File: config.mk
export PLATFORM = ihp-sg13g2
export DESIGN_NAME = cmos_pix_pack
export DESIGN_NICKNAME = d
export VERILOG_FILES = /design/src/rtl/cmos_pix_pack.sv
export SDC_FILE = /design/constraint.sdc
export NUM_CORES = 1
export LEC_CHECK = 0
export BUFFER_PORTS_ARGS = -buffer_cell sg13g2_buf_2
export CORE_MARGIN = 25
export CORE_UTILIZATION = 33
export CTS_CLUSTER_DIAMETER = 60
export DETAILED_ROUTE_END_ITERATION = 8
export PLACE_DENSITY = 0.57
export RECOVER_POWER = 100
export SLEW_MARGIN = 25
export SYNTH_ARGS = -nofsm -noshare
export SYNTH_HDL_FRONTEND = slang
export SYNTH_SLANG_ARGS = --single-unit
File: constraint.sdc
create_clock -name pixel_clk -period 4.2 [get_ports pixel_clk]
set_clock_uncertainty 0.05 [all_clocks]
set_input_delay 0.84 -clock pixel_clk [delete_from_list [all_inputs] [get_ports pixel_clk]]
set_output_delay 0.84 -clock pixel_clk [all_outputs]
set_load 0.005 [all_outputs]
File: src/rtl/cmos_pix_pack.sv
// rtl/cmos_pix_pack.sv - packs RGB565 pixels into DATA_W-bit FIFO words with vs frame tracking
// Optional feature macro: PACK_LINE_FLUSH_EN (zero-pad and write the partial word at each de falling edge)
module cmos_pix_pack #(
    parameter int DATA_W = 128,
    parameter bit VS_POL = 1'b1
) (
    input  logic              pixel_clk,
    input  logic              rst,
    input  logic [15:0]       pdata_i,
    input  logic              de_i,
    input  logic              vs_i,
    input  logic              wr_full,
    output logic              wr_en,
    output logic [DATA_W-1:0] wr_data,
    output logic              frame_start,
    output logic              frame_done,
    output logic [23:0]       frame_words,
    output logic              ovf_err
);
    localparam int N  = DATA_W / 16;
    localparam int LW = (N > 1) ? $clog2(N) : 1;
    localparam logic [LW-1:0] LAST_LANE = LW'(N - 1);
    localparam logic [23:0]   CNT_MAX   = 24'hFF_FFFF;

    typedef enum logic [1:0] {IDLE, ACTIVE, DROP} state_t;

    state_t            state_q, state_d;
    logic              vs_1d_q;
    logic [LW-1:0]     lane_q, lane_d;
    logic [DATA_W-1:0] word_q, word_d;
    logic [23:0]       cnt_q, cnt_d;
    logic              wr_en_q, wr_en_d;
    logic [DATA_W-1:0] wr_data_q, wr_data_d;
    logic              frame_start_q, frame_start_d;
    logic              frame_done_q, frame_done_d;
    logic [23:0]       frame_words_q, frame_words_d;
    logic              ovf_err_q, ovf_err_d;

    logic              vs_edge, pix_in, word_done, flush_req, issue, ovf;
    logic [LW-1:0]     wr_lane;
    logic [DATA_W-1:0] base_word, packed_word;

    assign vs_edge   = (vs_i == VS_POL) && (vs_1d_q != VS_POL);
    // A pixel arriving with the frame-start edge already belongs to the new frame.
    assign pix_in    = de_i && (vs_edge || (state_q == ACTIVE));
    assign wr_lane   = vs_edge ? '0 : lane_q;
    assign base_word = vs_edge ? '0 : word_q;
    assign word_done = pix_in && (wr_lane == LAST_LANE);

`ifdef PACK_LINE_FLUSH_EN
    logic de_1d_q;
    always_ff @(posedge pixel_clk) begin
        if (rst) de_1d_q <= 1'b0;
        else     de_1d_q <= de_i;
    end
    // de falling implies no pixel this cycle, so flush and word completion are exclusive.
    assign flush_req = !vs_edge && (state_q == ACTIVE) && de_1d_q && !de_i && (lane_q != '0);
`else
    assign flush_req = 1'b0;
`endif

    assign issue = word_done || flush_req;
    assign ovf   = issue && wr_full;

    always_ff @(posedge pixel_clk) begin
        if (rst) begin
            state_q       <= IDLE;
            vs_1d_q       <= 1'b0;
            lane_q        <= '0;
            word_q        <= '0;
            cnt_q         <= '0;
            wr_en_q       <= 1'b0;
            wr_data_q     <= '0;
            frame_start_q <= 1'b0;
            frame_done_q  <= 1'b0;
            frame_words_q <= '0;
            ovf_err_q     <= 1'b0;
        end else begin
            state_q       <= state_d;
            vs_1d_q       <= vs_i;
            lane_q        <= lane_d;
            word_q        <= word_d;
            cnt_q         <= cnt_d;
            wr_en_q       <= wr_en_d;
            wr_data_q     <= wr_data_d;
            frame_start_q <= frame_start_d;
            frame_done_q  <= frame_done_d;
            frame_words_q <= frame_words_d;
            ovf_err_q     <= ovf_err_d;
        end
    end

    always_comb begin
        state_d = state_q;
        if (vs_edge)
            state_d = ACTIVE;
        else if ((state_q == ACTIVE) && ovf)
            state_d = DROP;
    end

    always_comb begin
        packed_word = base_word;
        if (pix_in)
            packed_word[16*wr_lane +: 16] = pdata_i;

        word_d = packed_word;
        lane_d = pix_in ? wr_lane + LW'(1) : wr_lane;
        // Clearing after every issued word keeps unfilled lanes of a flushed word at zero.
        if (issue) begin
            word_d = '0;
            lane_d = '0;
        end

        wr_en_d   = issue && !wr_full;
        wr_data_d = wr_en_d ? packed_word : wr_data_q;

        cnt_d = vs_edge ? 24'd0 : cnt_q;
        if (wr_en_d && (cnt_d != CNT_MAX))
            cnt_d = cnt_d + 24'd1;

        frame_start_d = vs_edge;
        frame_done_d  = vs_edge && (state_q == ACTIVE);
        frame_words_d = frame_done_d ? cnt_q : frame_words_q;
        ovf_err_d     = ovf_err_q || ovf;
    end

    assign wr_en       = wr_en_q;
    assign wr_data     = wr_data_q;
    assign frame_start = frame_start_q;
    assign frame_done  = frame_done_q;
    assign frame_words = frame_words_q;
    assign ovf_err     = ovf_err_q;
endmodule

File: ihp-sg13g2_excerpts/config.mk
# Some lines of ihp-sg13g2/config.mk
# A value set with ?= is a default, which the design's own settings replace.
export DONT_USE_CELLS += \
sg13g2_lgcp_1 \
sg13g2_sighold \
sg13g2_slgcp_1 \
sg13g2_dfrbp_2
export MIN_ROUTING_LAYER    ?= Metal2
export MAX_ROUTING_LAYER    ?= Metal5
File: ihp-sg13g2_excerpts/tech.lef
# Some lines of ihp-sg13g2/lef/sg13g2_tech.lef
LAYER Metal1
  TYPE ROUTING ;
  DIRECTION HORIZONTAL ;
  PITCH 0.42 ;
  WIDTH 0.16 ;
END Metal1
LAYER Metal2
  TYPE ROUTING ;
  DIRECTION VERTICAL ;
  PITCH 0.48 ;
  WIDTH 0.20 ;
END Metal2
LAYER Metal3
  TYPE ROUTING ;
  DIRECTION HORIZONTAL ;
  PITCH 0.42 ;
  WIDTH 0.20 ;
END Metal3
LAYER Metal4
  TYPE ROUTING ;
  DIRECTION VERTICAL ;
  PITCH 0.48 ;
  WIDTH 0.20 ;
END Metal4
LAYER Metal5
  TYPE ROUTING ;
  DIRECTION HORIZONTAL ;
  PITCH 0.42 ;
  WIDTH 0.20 ;
END Metal5
# Some lines of ihp-sg13g2/lef/sg13g2_stdcell.lef
SITE CoreSite
  CLASS CORE ;
  SIZE 0.48 BY 3.78 ;
END CoreSite
File: ihp-sg13g2_excerpts/setRC.tcl
# Some lines of ihp-sg13g2/setRC.tcl
# kohm/um and pF/um, for estimates until the routed wires are extracted.
set_layer_rc -layer Metal2 -resistance 2.53519E-03 -capacitance 1.69121E-04
set_layer_rc -layer Metal3 -resistance 1.54329E-03 -capacitance 1.82832E-04
set_layer_rc -layer Metal4 -resistance 6.31424E-04 -capacitance 1.66454E-04
set_layer_rc -layer Metal5 -resistance 6.84051E-04 -capacitance 8.57431E-05
set_wire_rc -signal -resistance 2.07259E-03 -capacitance 1.73072E-04
set_wire_rc -clock -resistance 2.48603E-03 -capacitance 1.44812E-04
File: ihp-sg13g2_excerpts/cells.lib
/* An excerpt, not the whole library; the values are those that the flow read. Cells: for some kinds
   of gate, the type with the most instances after synthesis of run 1. Some cells of the worst setup
   path after synthesis of run 1 are included. Some of that path's arcs have their delay table, with
   only the index points near the path's slews and loads. Of an arc's conditions, only those that
   set its delay on the path are kept. The other tables are samples, cut to their first index
   points. Other cells, attributes and tables are omitted. */
/* ihp-sg13g2/lib/sg13g2_stdcell_typ_1p20V_25C.lib */
library (sg13g2_stdcell_typ_1p20V_25C) {
  delay_model : table_lookup;
  capacitive_load_unit (1,pf);
  leakage_power_unit : "1pW";
  time_unit : "1ns";
  voltage_unit : "1V";
  input_threshold_pct_fall : 50;
  input_threshold_pct_rise : 50;
  nom_temperature : 25;
  nom_voltage : 1.2;
  output_threshold_pct_fall : 50;
  output_threshold_pct_rise : 50;
  slew_lower_threshold_pct_fall : 20;
  slew_lower_threshold_pct_rise : 20;
  slew_upper_threshold_pct_fall : 80;
  slew_upper_threshold_pct_rise : 80;
  operating_conditions (sg13g2_stdcell_typ_1p20V_25C) {
    process : 1;
    temperature : 25;
    voltage : 1.2;
  }
  lu_table_template (TIMING_DELAY_7x7ds1) {
    variable_1 : input_net_transition;
    variable_2 : total_output_net_capacitance;
  }
  power_lut_template (passive_POWER_7x1ds1) {
    variable_1 : input_transition_time;
  }
  cell (sg13g2_a21oi_1) {
    area : 9.072;
    cell_leakage_power : 114.477;
    pin (Y) {
      direction : "output";
      function : "!((A1*A2)+B1)";
    }
    pin (A1) {
      direction : "input";
      capacitance : 0.00301392;
    }
    pin (A2) {
      direction : "input";
      capacitance : 0.00304949;
    }
    pin (B1) {
      direction : "input";
      capacitance : 0.00287829;
    }
  }
  cell (sg13g2_and2_1) {
    area : 9.072;
    pin (X) {
      direction : "output";
      function : "(A*B)";
      timing () {
        related_pin : "B";
        timing_sense : positive_unate;
        timing_type : combinational;
        cell_rise (TIMING_DELAY_7x7ds1) {
          index_1 ("0.0186, 0.0966");
          index_2 ("0.001, 0.0234");
          values ( \
            "0.0708644, 0.139707", \
            "0.101782, 0.171414" \
          );
        }
      }
    }
    pin (A) {
      direction : "input";
      capacitance : 0.00254256;
    }
    pin (B) {
      direction : "input";
      capacitance : 0.00253612;
    }
  }
  cell (sg13g2_buf_1) {
    area : 7.2576;
    cell_leakage_power : 110.317;
    pin (X) {
      direction : "output";
      function : "A";
    }
    pin (A) {
      direction : "input";
      capacitance : 0.00226339;
    }
  }
  cell (sg13g2_buf_2) {
    area : 9.072;
    pin (X) {
      direction : "output";
      function : "A";
      timing () {
        related_pin : "A";
        timing_sense : positive_unate;
        timing_type : combinational;
        cell_fall (TIMING_DELAY_7x7ds1) {
          index_1 ("0.0186, 0.0966");
          index_2 ("0.001, 0.0468, 0.078");
          values ( \
            "0.0610477, 0.122568, 0.157706", \
            "0.0973287, 0.160149, 0.195372" \
          );
        }
      }
    }
    pin (A) {
      direction : "input";
      capacitance : 0.00261926;
    }
  }
  cell (sg13g2_dfrbpq_1) {
    area : 48.9888;
    cell_leakage_power : 510.516;
    pin (Q) {
      direction : "output";
      function : "IQ";
    }
    pin (CLK) {
      direction : "input";
      capacitance : 0.00276968;
      internal_power () {
        rise_power (passive_POWER_7x1ds1) {
          index_1 ("0.0186, 0.0966");
          values ( \
            "0.0110468, 0.0106605" \
          );
        }
      }
    }
    pin (D) {
      direction : "input";
      capacitance : 0.00141962;
    }
    pin (RESET_B) {
      direction : "input";
      capacitance : 0.00508666;
    }
    ff (IQ,IQN) {
      clear : "RESET_B'";
      clocked_on : "CLK";
      next_state : "D";
    }
  }
  cell (sg13g2_mux2_1) {
    area : 18.144;
    pin (X) {
      direction : "output";
      function : "(!S*A0)+(S*A1)";
      timing () {
        related_pin : "S";
        timing_sense : negative_unate;
        timing_type : combinational;
        when : "(A0 * !A1)";
        cell_fall (TIMING_DELAY_7x7ds1) {
          index_1 ("0.174, 0.3294");
          index_2 ("0.001, 0.0234, 0.039");
          values ( \
            "0.193266, 0.259153, 0.295551", \
            "0.223782, 0.289763, 0.326061" \
          );
        }
      }
    }
    pin (A0) {
      direction : "input";
      capacitance : 0.00278055;
    }
    pin (A1) {
      direction : "input";
      capacitance : 0.00288461;
    }
    pin (S) {
      direction : "input";
      capacitance : 0.00505031;
    }
  }
  cell (sg13g2_nand2_1) {
    area : 7.2576;
    cell_leakage_power : 81.2456;
    pin (Y) {
      direction : "output";
      function : "!(A*B)";
    }
    pin (A) {
      direction : "input";
      capacitance : 0.00288593;
    }
    pin (B) {
      direction : "input";
      capacitance : 0.00297812;
    }
  }
  cell (sg13g2_nor2_1) {
    area : 7.2576;
    cell_leakage_power : 82.9235;
    pin (Y) {
      direction : "output";
      function : "!(A+B)";
    }
    pin (A) {
      direction : "input";
      capacitance : 0.00304068;
    }
    pin (B) {
      direction : "input";
      capacitance : 0.00291906;
    }
  }
  cell (sg13g2_nor2b_1) {
    area : 9.072;
    pin (Y) {
      direction : "output";
      function : "!(A+!B_N)";
      timing () {
        related_pin : "B_N";
        timing_sense : positive_unate;
        timing_type : combinational;
        cell_fall (TIMING_DELAY_7x7ds1) {
          index_1 ("0.0186, 0.0966");
          index_2 ("0.001, 0.0234, 0.039");
          values ( \
            "0.0589287, 0.112919, 0.147915", \
            "0.0923238, 0.147495, 0.182569" \
          );
        }
      }
    }
    pin (A) {
      direction : "input";
      capacitance : 0.00292348;
    }
    pin (B_N) {
      direction : "input";
      capacitance : 0.00226593;
    }
  }
  cell (sg13g2_nor4_2) {
    area : 21.7728;
    pin (Y) {
      direction : "output";
      function : "!(A+B+C+D)";
      timing () {
        related_pin : "B";
        timing_sense : negative_unate;
        timing_type : combinational;
        cell_rise (TIMING_DELAY_7x7ds1) {
          index_1 ("0.0186, 0.0966, 0.174");
          index_2 ("0.001, 0.0468, 0.078");
          values ( \
            "0.106402, 0.381209, 0.565723", \
            "0.131772, 0.407908, 0.592791", \
            "0.148284, 0.429142, 0.614416" \
          );
        }
      }
    }
    pin (A) {
      direction : "input";
      capacitance : 0.00575888;
    }
    pin (B) {
      direction : "input";
      capacitance : 0.00571716;
    }
    pin (C) {
      direction : "input";
      capacitance : 0.00567206;
    }
    pin (D) {
      direction : "input";
      capacitance : 0.00553397;
    }
  }
  cell (sg13g2_o21ai_1) {
    area : 9.072;
    pin (Y) {
      direction : "output";
      function : "!((A1+A2)*B1)";
      timing () {
        related_pin : "A1";
        timing_sense : negative_unate;
        timing_type : combinational;
        cell_rise (TIMING_DELAY_7x7ds1) {
          index_1 ("0.0186, 0.0966");
          index_2 ("0.001, 0.0234");
          values ( \
            "0.0668415, 0.223627", \
            "0.0953483, 0.256032" \
          );
        }
      }
    }
    pin (A1) {
      direction : "input";
      capacitance : 0.00337155;
    }
    pin (A2) {
      direction : "input";
      capacitance : 0.0033406;
    }
    pin (B1) {
      direction : "input";
      capacitance : 0.00320963;
    }
  }
}
# --- Yosys cells after proc, flatten, opt, wreduce, memory -nomap -nowiden ---
# Index checks and enable logic that the tools add are counted.
word_totals:
  input_bits: 21
  word_cells: 44
  output_inout_bits: 156
  ff_bits: 314
classes:
  n_bitwise: 1
  addsub: 3
  muxes: 9
  reduce_logical: 14
  n_eq_ne: 3
  shifts: 2
ops:
  columns: ["cell", "count"]
  rows:
  - ["128-bit two-way mux", 2]
  - ["128-bit bitwise mux", 1]
  - ["16-bit by 34-bit variable shift with 128-bit output, first input constant", 1]
  - ["16-bit by 34-bit indexed part select with 128-bit output", 1]
  - ["24-bit two-way mux", 2]
  - ["7-bit negation with 34-bit output", 1]
  - ["24-bit by 1-bit adder with 24-bit output, second input constant", 1]
  - ["24-bit inequality test, second input constant", 1]
  - ["1-bit logical AND", 8]
  - ["3-bit two-way mux", 2]
  - ["2-bit OR reduction", 2]
  - ["3-bit by 1-bit adder with 3-bit output, second input constant", 1]
  - ["3-bit equality test, second input constant", 1]
  - ["2-bit by 1-bit equality test with 1-bit output, second input constant", 1]
  - ["1-bit logical OR", 2]
  - ["1-bit two-way mux", 2]
  - ["2-bit nonzero test", 1]
  - ["1-bit zero test", 1]
  - ["1-bit NOT", 1]

# --- Longest topological paths before layout ---
# Gate-level depths: netlist of run 1.
logic_depth:
  word_depth: 9
  mapped_depth: 9
  ltp_nobuf: 5

# --- Worst setup path after synthesis of run 1 ---
# OpenSTA, ideal clock, no wires.
synth_path:
  path_kind: "input -> register"
  from: "input vs_i"
  to: "register wr_data_q[40], in the netlist wr_data[40]"
  required_ns: 4.033
  path_slack_ns: 2.240
  stages: 7
  setup_ns: 0.117
  arrival_time_ns: 1.793
  path_cell_list: "nor2b_1 buf_2 buf_2 nor4_2 mux2_1 o21ai_1 and2_1"
synth_via:
  elab_chain_len: 6
synth_rtl:
  columns: ["element", "line_no", "text"]
  rows:
  - ["start, declared", "11", "input logic vs_i,"]
  - ["1-bit logical AND *", "43", "assign vs_edge = (vs_i == VS_POL) && (vs_1d_q != VS_POL);"]
  - ["3-bit two-way mux", "46", "assign wr_lane = vs_edge ? '0 : lane_q;"]
  - ["7-bit negation with 34-bit output", "104", "packed_word[16*wr_lane +: 16] = pdata_i;"]
  - ["16-bit by 34-bit indexed part select with 128-bit output or 16-bit by 34-bit variable shift with 128-bit output (tied branches)", "104", null]
  - ["128-bit bitwise mux", "104", null]
  - ["128-bit two-way mux", "103", "if (pix_in)"]
  - ["end signal, assigned", "85", "wr_data_q <= wr_data_d;"]
  - ["end, declared", "33", "logic [DATA_W-1:0] wr_data_q, wr_data_d;"]
# Every way passes the cells marked *; elsewhere a longest branch is shown, timed or not.
# A chain may end at the register's enable or synchronous reset.

# --- Final worst setup path of run 1 ---
layout_path:
  from: "input vs_i"
  to: "register wr_data_q[67], in the netlist wr_data[67]"
# Same word-level chain as after synthesis.

# --- The excerpt's cells in the synthesized netlist of run 1 ---
synth_cells_by_type:
  columns: ["lib_cell", "count", "area_um2"]
  rows:
  - ["dfrbpq_1", 298, 14598.7]
  - ["nand2_1", 249, 1807.1]
  - ["a21oi_1", 197, 1787.2]
  - ["nor2_1", 169, 1226.5]
  - ["buf_1", 109, 791.1]
  - ["o21ai_1", 31, 281.2]
  - ["buf_2", 27, 244.9]
  - ["mux2_1", 13, 235.9]
  - ["and2_1", 13, 117.9]
  - ["nor2b_1", 8, 72.6]
  - ["nor4_2", 6, 130.6]
  - ["types not in the excerpt (23)", 338, 3506.7]
  - ["all cells", 1458, 24800.5]

# --- Slew, load and delay along the worst setup path after synthesis of run 1 ---
# OpenSTA, ideal clock, no wires.
synth_path_start:
  path_kind: "input -> register"
  port_arrival_ns: 0.8400
synth_path_arcs:
  columns: ["lib_cell", "arc", "edges", "in_slew_ns", "fanout", "load_cap_pF", "cell_delay_ns"]
  rows:
  - ["nor2b_1", "B_N->Y", "fall->fall", 0.0000, 1, 0.0026, 0.0547]
  - ["buf_2", "A->X", "fall->fall", 0.0220, 9, 0.0335, 0.1064]
  - ["buf_2", "A->X", "fall->fall", 0.0628, 10, 0.0344, 0.1270]
  - ["nor4_2", "B->Y", "fall->rise", 0.0647, 7, 0.0236, 0.2576]
  - ["mux2_1", "S->X", "rise->fall", 0.2614, 2, 0.0061, 0.2255]
  - ["o21ai_1", "A1->Y", "fall->rise", 0.0454, 1, 0.0026, 0.0879]
  - ["and2_1", "B->X", "rise->rise", 0.0737, 1, 0.0014, 0.0940]
synth_capture:
  arrival_time_ns: 1.7930
  required_ns: 4.0328
  path_slack_ns: 2.2398

==> reports/results.ini, run 1 <==
[status]
outcome=completed

[logic_synthesis]
synth.area.mux_share_pct=0.951
synth_simple_gate_area_share_pct=25.7
ys_top_cells_by_area=dfrbpq_1 (59%), nand2_1 (7.3%), a21oi_1 (7.2%)
synth_seq_area_share_pct=58.9
syn_area_um2=24800
synth_compound_area_share_pct=9.16
synth_top_flop_cell=dfrbpq_1
synth_top_area_cell=dfrbpq_1
synth_xor_area_share_pct=0.234
yosysWarnings=1
synthCells=1458
yosys_register_bits=298
synth_cell_types=34
synth_comb_area_leader=simple AND/OR/NAND/NOR gates
synth.avg_cell_area_um2=17.0
synth_top_cell_area_share_pct=58.9

[power]
sequentialPowerShare_pct=56.2
p_leak_nw=2850
power_density_nw_per_um2=224
ir_drop_uv=6930
combPwrFrac_pct=2.6
intPower_mw=5.80
p_switching_mw=1.08
clockPowerShare_pct=41.2
swShare_pct=15.7

[route]
wl_per_cell_um=28.3
drtIter0Drc=444
post_drt_via_cell_ratio=5.50
antenna_left=0
drt_pass1_iterations=5
drc=0
wl_um=56800
vias=11000

[clock_network]
cts_resized=0
max-clock-path-buffers=3
clk_latency_ns=0.34
clk_pin_slew_ns=0.03
ctsHoldBuffers=0
cts_buffers=51
htree_num_levels=3
cts-root-buf=buf_8
cts_sinks=298
cts_setup_buffers=0
tritoncts=done

[placed_design]
gp_congestion=0.505
dp_slack_ns=1.37
numPortBuffers=176
hpwl_um=43200

[cells_and_area]
drive_above_1_share_pct=4.49
nets=2007
diodes=0
ff_latch_area_um2=14600
final_cell_mix=buf_1 (303), dfrbpq_1 (298), tiehi (298)
multi_input_area_um2=8880
n_fill_cell=4690
area_growth_pct=23.7
final_common_cell=buf_1

[critical_path]
max_stage_delay_ns=0.53
cp.required_ns=4.35
criticalPathCategory=in -> reg
cpMaxStageDelayCell=nor4_1
path_max_fanout=8
end_kind=register
critPathLaunchType=input pin
path_cells=buf_1 -> nor2b_1 -> buf_1 -> nor4_1 -> buf_1 -> buf_1 -> buf_1 -> a21oi_1 -> nor3_1 -> nor3_1
cp.arrival_ns=2.69
cp_common_cell=buf_1

[run]
maxCapViolations=0

[sta]
drv_slew=0
setup_tns_ns=0
rsz0062_at_grt=false
setup_viol=0
finalCritPeriodShare_pct=60.4
setup_ws_ns=1.66
finalHoldViolations=0
drv_fanout=0
worst_pin_slew_ns=0.918
period_needed_ns=2.54
fmax_mhz=394
relSlewSlack_pct=63.4

[global_routing]
grt_pass1_wl_um=85100
antenna_found_initial=0
grt_pass1_vias=11600
grt_overflow_total=0
grt_max_degree=9
grt.total_usage_pct=6.94

[floorplanning]
dieArea_um2=105000
row_count=72
die_h_um=324
die-width_um=324
initial_core_util_pct=33.3
io_pins=177
core_um2=74500
n_tap_cell=0

[hold_path]
hp-class=reg -> reg

-- metal layers --
layer	part of all wire, %	up-vias	track usage, %	wire length (um)
Metal4	1.1	2	0	636
Metal2	53	5008	16.6	30200
Metal5	0.014	-	0	8
Metal1	-	5920	-	-
Metal3	46	96	11.6	26000
-- power groups by stage --
stage	clock network [mW]	registers, mW	logic, mW
CTS	2.87	3.86	0.178
finish	2.84	3.86	0.179
global placement	0	3.90	0.176
floorplan	0	3.89	0.116
global route	2.98	3.86	0.203
detailed placement	0	3.90	0.177
-- state kept, by name, indices dropped and copies added (netlist names) --
register,cells
wr_data,128
cnt_q,24
wr_en,1
frame_done,1
frame_start,1
ovf_err,1
word_q,112
vs_1d_q,1
lane_q,3
state_q,2
frame_words,24
-- synthesized netlist by cell type, types with 6 or more instances --
master      n
and3_1     67
buf_1     109
nor4_2      6
a21oi_1   197
dfrbpq_1  298
mux2_1     13
a22oi_1    15
nor3_1    104
nand3_1    71
nor2_1    169
nand2b_1    7
or3_1       7
nand4_1     8
inv_1      19
nand2_1   249
and4_1      9
o21ai_1    31
nor2b_1     8
buf_2      27
and2_1     13
-- worst paths after layout --
kind                         from              end  slack, ns  depth (start not counted)
setup / recovery             vs_i      wr_data[67]       1.66                         10
hold / removal    frame_words[12]  frame_words[12]       0.24                          2
setup reg to reg       state_q[0]      wr_data[30]       1.97                          9
hold reg to reg   frame_words[12]  frame_words[12]       0.24                          2
-- stage by stage --
step | instances | total power [mW] | hold slack, ns | util (%) | cell area (um2)
5_1_grt | 2006 | 7.04 | 0.258 | 41.2 | 30700
3_5_place_dp | 1933 | 4.07 | 0.240 | 38.2 | 28400
6_report | 2006 | 6.88 | 0.242 | 41.2 | 30700
4_1_cts | 2006 | 6.91 | 0.247 | 41.7 | 31000
2_1_floorplan | 1755 | 4.01 | 0.223 | - | 27000
3_3_place_gp | 1933 | 4.07 | 0.236 | 38.2 | 28400
-- cell type report --
| type | count | area share (%) |
|---|---|---|
| flip-flops and latches | 298 | 47.6 |
| repair buffers | 320 | 7.67 |
| multi-input cells | 998 | 28.9 |
| clock inverters | 12 | 0.278 |
| clock buffers | 61 | 8.16 |
| tie cells | 298 | 7.05 |
| inverters | 19 | 0.337 |
-- worst max-delay path: cells and delay by family --
family                 cells  cell delay [ns]
AO/OA/AOI/OAI              1             0.12
AND/OR/NAND/NOR            4             0.89
buffers and inverters      5             0.84
-- cells by family after synthesis --
group	Yosys count
simple gates	735
flops	298
compound gates	246
buf+inv	161
mux	13
xor+xnor	4
other cells	1
Power figures use the tool's default switching activity.
==> run 2, diff against run 1 <==
Clock period 4.2 ns to 2.5 ns, I/O delays scaled along.
==> reports/results.ini, run 2 (same netlist as run 1, synthesis figures left out) <==
[route]
drc=0  ; unchanged
wl_per_cell_um=28.2  ; was 28.3 um
wl_um=57400  ; was 56800 um
antenna_left=0  ; unchanged
drtIter0Drc=649  ; was 444
drt_pass1_iterations=5  ; unchanged
post_drt_via_cell_ratio=5.48  ; was 5.50
vias=11100  ; was 11000

[clock_network]
max-clock-path-buffers=3  ; unchanged
cts_buffers=52  ; was 51
ctsHoldBuffers=0  ; unchanged
cts_sinks=298  ; unchanged
clk_latency_ns=0.33  ; was 0.34 ns
tritoncts=done  ; unchanged
clk_pin_slew_ns=0.03  ; about the same
cts_resized=0  ; unchanged
htree_num_levels=3  ; unchanged
cts_setup_buffers=0  ; unchanged
cts-root-buf=buf_8  ; unchanged

[critical_path]
reg2reg_from=state_q[0]  ; unchanged
cp.arrival_ns=2.18  ; was 2.69 ns
cp.required_ns=2.66  ; was 4.35 ns
endpoint=word_q[89]  ; was wr_data[67]
worst-r2r-setup-slack_ns=0.56  ; was 1.97 ns
reg2regPathDepth=6  ; was 9
critPathLaunchType=input pin  ; unchanged
startpoint=vs_i  ; unchanged
r2r_end=word_q[89]  ; was wr_data[30]
criticalPathCategory=in -> reg  ; unchanged
path_max_fanout=8  ; unchanged
end_kind=register  ; unchanged

[sta]
fmax_mhz=495
worst_pin_slew_ns=0.626  ; was 0.918 ns
period_needed_ns=2.02
finalCritPeriodShare_pct=80.8
relSlewSlack_pct=75.0  ; was 63.4%
drv_slew=0  ; unchanged
setup_tns_ns=0  ; unchanged
setup_viol=0  ; unchanged
drv_fanout=0  ; unchanged
finalHoldViolations=0  ; unchanged
rsz0062_at_grt=false  ; unchanged

[floorplanning]
row_count=72  ; unchanged
initial_core_util_pct=33.3  ; unchanged
die-width_um=324  ; unchanged
n_tap_cell=0  ; unchanged
die_h_um=324  ; unchanged
io_pins=177  ; unchanged
dieArea_um2=105000  ; unchanged
core_um2=74500  ; unchanged

[status]
outcome=completed  ; unchanged

[power]
ir_drop_uv=10900  ; was 6930 uV
power_mw=11.7  ; was 6.88 mW
p_leak_nw=2820  ; was 2850 nW
power_density_nw_per_um2=378  ; was 224 nW/um2

[global_routing]
grt_max_degree=9  ; unchanged
grt_pass1_wl_um=86300  ; was 85100 um
grt_overflow_total=0  ; unchanged
antenna_found_initial=0  ; unchanged
grt_pass1_vias=11700  ; was 11600
grt.total_usage_pct=7.06  ; was 6.94%

[cells_and_area]
final_common_cell=buf_1  ; unchanged
drive_above_1_share_pct=4.53  ; was 4.49%
largest_register_ffs=128  ; unchanged
final_cell_mix=buf_1 (322), dfrbpq_1 (298), tiehi (298)  ; was buf_1 (303), dfrbpq_1 (298), tiehi (298)
n_fill_cell=4760  ; was 4690
stdcell_count=2032  ; was 2006
area_growth_pct=24.8  ; was 23.7%
nets=2029  ; was 2007
utilization_pct=41.6  ; was 41.2%
diodes=0  ; unchanged

[placed_design]
numPortBuffers=176  ; unchanged
hpwl_um=44100  ; was 43200 um
gp_congestion=0.505  ; about the same
dpl.cell_count=1954  ; was 1933

[run]
maxCapViolations=0  ; unchanged

[hold_path]
holdCritStartpoint=frame_words[13]  ; was frame_words[12]
hp-class=reg -> reg  ; unchanged

## run 2: changes by cell type in the layout (fill, tap and decap cells not counted)
cell and delta:
nor4_2 +2, nor3_1 +1, inv_1 +7, buf_16 +1, nor4_1 -2, nor3_2 -1
buf_2 +2, buf_8 +2, nor2_2 +1, inv_2 -5, buf_1 +19, nor2_1 -1
## run 2: cell type report
class                           instances  area, um2  area share, %
Multi-Input combinational cell        998       8900           28.7
Sequential cell                       298      14600           47.2
Timing Repair Buffer                  341       2510           8.11
Clock buffer                           64       2600           8.39
Tie cell                              298       2160           6.99
Inverter                               19        103          0.334
Clock inverter                         14       87.1          0.281
## run 2: worst max-delay path, stage by stage
cell	delay, ns
buf_1	0.09
nor2b_1	0.13
buf_1	0.15
nor4_1	0.51
nor2b_1	0.40
buf_1	0.23
nand2_1	0.09
a21oi_1	0.08
## run 2: layer usage
metal   up-vias  GRT usage [%]  routed length (um)
Metal3      120           11.6               26200
Metal1     5985              -                   -
Metal4        0              0                 788
Metal5        -              0                   0
Metal2     5031           17.1               30400
## run 2: metrics by stage
step / hold WS [ns] / setup slack, ns / instance area, um2
after global placement: 0.237 / 0.414 / 28600
after CTS: 0.245 / 0.716 / 31300
final: 0.242 / 0.479 / 31000
after floorplan: 0.223 / 0.880 / 27000
after detailed placement: 0.238 / 0.426 / 28600
after global routing: 0.254 / 0.354 / 31000
## run 2: power by group
| part | switching [mW] | internal [mW] | total (mW) |
|---|---|---|---|
| Sequential | 0.00602 | 6.48 | 6.49 |
| Clock | 1.58 | 3.32 | 4.90 |
| Combinational | 0.245 | 0.0598 | 0.305 |
| Total | 1.83 | 9.86 | 11.7 |
## run 2: how the worst min path moves through the flow
| stage | to | slack (ns) | cells past startpoint |
|---|---|---|---|
| floorplan | wr_data[100] | 0.22 | 2 |
| global placement | wr_data[98] | 0.24 | 2 |
| detailed placement | frame_words[15] | 0.24 | 2 |
| CTS | wr_data[98] | 0.24 | 2 |
| global route | wr_data[101] | 0.25 | 2 |
| finish | frame_words[13] | 0.24 | 2 |
==> run 3, diff against run 2 <==
Settings changed: ABC_AREA set to 1, PLACE_DENSITY 0.57 to 0.58.
Clock period 2.5 ns to 1.98 ns, I/O delays scaled along.
==> reports/results.ini, run 3 <==
[logic_synthesis]
synth_top_flop_cell=dfrbpq_1  ; unchanged
yosys_register_bits=314  ; was 298
synthCells=1338  ; was 1458
yosysMostFrequentCell=dfrbpq_1  ; unchanged
synth_top_area_cell=dfrbpq_1  ; unchanged
synth_cell_types=23  ; was 34
synth_seq_area_share_pct=64.3  ; was 58.9%
synth.avg_cell_area_um2=17.9  ; was 17.0 um2
synth_top_cell_area_share_pct=64.3  ; was 58.9%
yosysWarnings=1  ; unchanged
yosys-top-cells-count=dfrbpq_1 (314), nor2_1 (191), a21oi_1 (188)  ; was dfrbpq_1 (298), nand2_1 (249), a21oi_1 (197)
syn_area_um2=23900  ; was 24800 um2
ys_top_cells_by_area=dfrbpq_1 (64%), a21oi_1 (7.1%), o21ai_1 (6.4%)  ; was dfrbpq_1 (59%), nand2_1 (7.3%), a21oi_1 (7.2%)

[sta]
drv_slew=0  ; unchanged
rsz0062_at_grt=true  ; was false
finalCritPeriodShare_pct=100
setup_ws_ns=-0.00279  ; was 0.479 ns
period_needed_ns=1.98
relSlewSlack_pct=86.0  ; was 75.0%
setup_viol=1  ; was 0
finalHoldViolations=0  ; unchanged
drv_fanout=0  ; unchanged
setup_tns_ns=-0.00279  ; was 0 ns
fmax_mhz=504
worst_pin_slew_ns=0.352  ; was 0.626 ns

[cells_and_area]
fin_area_um2=31900  ; was 31000 um2
area_growth_pct=33.2  ; was 24.8%
final_cell_mix=buf_1 (364), tiehi (314), dfrbpq_1 (313)  ; was buf_1 (322), dfrbpq_1 (298), tiehi (298)
drive_above_1_share_pct=9.37  ; was 4.53%
stdcell_count=2082  ; was 2032
nets=2084  ; was 2029
diodes=0  ; unchanged
final_common_cell=buf_1  ; unchanged

[placed_design]
dpl.cell_count=1987  ; was 1954
dp_slack_ns=-0.357  ; was 0.426 ns
hpwl_um=44000  ; was 44100 um
postPlaceCellArea_um2=29200  ; was 28600 um2
numPortBuffers=176  ; unchanged
gp_congestion=0.516  ; was 0.505

[floorplanning]
die_h_um=319  ; was 324 um
io_pins=177  ; unchanged
row_count=70  ; was 72
n_tap_cell=0  ; unchanged
core_um2=71100  ; was 74500 um2
die-width_um=319  ; was 324 um
dieArea_um2=102000  ; was 105000 um2
initial_core_util_pct=33.6  ; was 33.3%

[clock_network]
clk_pin_slew_ns=0.03  ; about the same
cts_sinks=314  ; was 298
ctsHoldBuffers=0  ; unchanged
cts_buffers=55  ; was 52
clk_latency_ns=0.34  ; was 0.33 ns
cts-root-buf=buf_8  ; unchanged
tritoncts=done  ; unchanged
max-clock-path-buffers=3  ; unchanged
htree_num_levels=3  ; unchanged

[critical_path]
max_stage_delay_ns=0.19  ; was 0.51 ns
path_max_fanout=6  ; was 8
critPathLaunchType=register  ; was input pin
cpMaxStageDelayCell=dfrbpq_2  ; was nor4_1
cp.arrival_ns=2.14  ; was 2.18 ns
cp.required_ns=2.14  ; was 2.66 ns
end_kind=register  ; unchanged
path_cells=inv_4 -> nand2_2 -> buf_1 -> a21oi_2 -> nand3_1 -> nor2_2 -> nand3_1 -> nor3_2 -> nand4_1 -> nor3_2 -> nand4_1 -> nor3_2 -> nand3_1 -> a21oi_1  ; was buf_1 -> nor2b_1 -> buf_1 -> nor4_1 -> nor2b_1 -> buf_1 -> nand2_1 -> a21oi_1
criticalPathCategory=reg -> reg  ; was in -> reg

[route]
drt_pass1_iterations=4  ; was 5
drtIter0Drc=440  ; was 649
vias=10900  ; was 11100
wl_per_cell_um=26.5  ; was 28.2 um
post_drt_via_cell_ratio=5.22  ; was 5.48
metal3_length_um=25300  ; was 26200 um
metal2_length_um=29100  ; was 30400 um
wl_um=55100  ; was 57400 um
wl_metal4_um=692  ; was 788 um
antenna_left=0  ; unchanged
drc=0  ; unchanged

[power]
ir_drop_uv=7430  ; was 10900 uV
power_mw=15.3  ; was 11.7 mW
power_density_nw_per_um2=482  ; was 378 nW/um2
p_leak_nw=2590  ; was 2820 nW

[run]
maxCapViolations=0  ; unchanged

[global_routing]
grt_pass1_wl_um=82100  ; was 86300 um
grt_pass1_vias=11500  ; was 11700
grt_max_degree=9  ; unchanged
antenna_found_initial=0  ; unchanged
grt.total_usage_pct=7.01  ; was 7.06%
grt_overflow_total=0  ; unchanged

[status]
violations=negative setup slack
outcome=finished, violations left  ; was completed

[hold_path]
hp-class=reg -> reg  ; unchanged

[run 3: metal layers]
metal   GRT usage, %  up-vias  share of wire, %
Metal1             -     5975                 -
Metal2          16.6     4784                53
Metal3          11.8      119                46
Metal4             0        0               1.3
Metal5             0        -                 0
[run 3: cells by family (layout without fill, tap and decap cells)]
logic type | Yosys count | count (layout) | share of synthesized area, %
AND/OR/NAND/NOR | 348 | 348 | 11.8
other | 1 | 314 | 0.0303
AO/OA/AOI/OAI | 455 | 455 | 18.0
buffers and inverters | 219 | 650 | 5.82
XOR/XNOR | 1 | 1 | 0.0607
flip-flops | 314 | 314 | 64.3
[run 3: final timing paths]
check / from / end / slack, ns / depth (start not counted)
setup / recovery: vs_1d_q / cnt_q[19] / -0.003 / 14
hold / removal: frame_words[23] / frame_words[23] / 0.23 / 2
setup reg to reg: vs_1d_q / cnt_q[19] / -0.003 / 14
hold reg to reg: frame_words[23] / frame_words[23] / 0.23 / 2
[run 3: critical path: cells and delay by family (launching register included)]
family          cells  cell delay (ns)
compound gates      2             0.16
buf+inv             2             0.14
flops               1             0.19
simple gates       10             1.34
[run 3: per-stage QoR]
stage	util [%]	hold slack (ns)
2_1_floorplan	-	0.223
3_3_place_gp	41.1	0.225
3_5_place_dp	41.1	0.227
4_1_cts	45.0	0.229
5_1_grt	44.8	0.238
6_report	44.8	0.230
[run 3: layout make-up]
class	instances	area, um2
sequential	314	15400
timing repair buffer	459	3690
inverter	115	635
fill	4370	39300
clock inverter	14	105
clock buffer	62	2570
multi-input combinational	804	7200
tie	314	2280
[run 3: repair_timing]
action | in CTS | in global routing
gates resized for setup | 4 | 27
endpoints found under the setup margin | 12 | 108
setup buffers | 8 | 11
endpoints found under the hold margin | 0 | 0
pin swaps | 2 | 18
[run 3: power breakdown]
part	internal, mW	switching [mW]
sequential	8.66	0.0119
combinational	0.141	0.336
clock	4.16	2.03
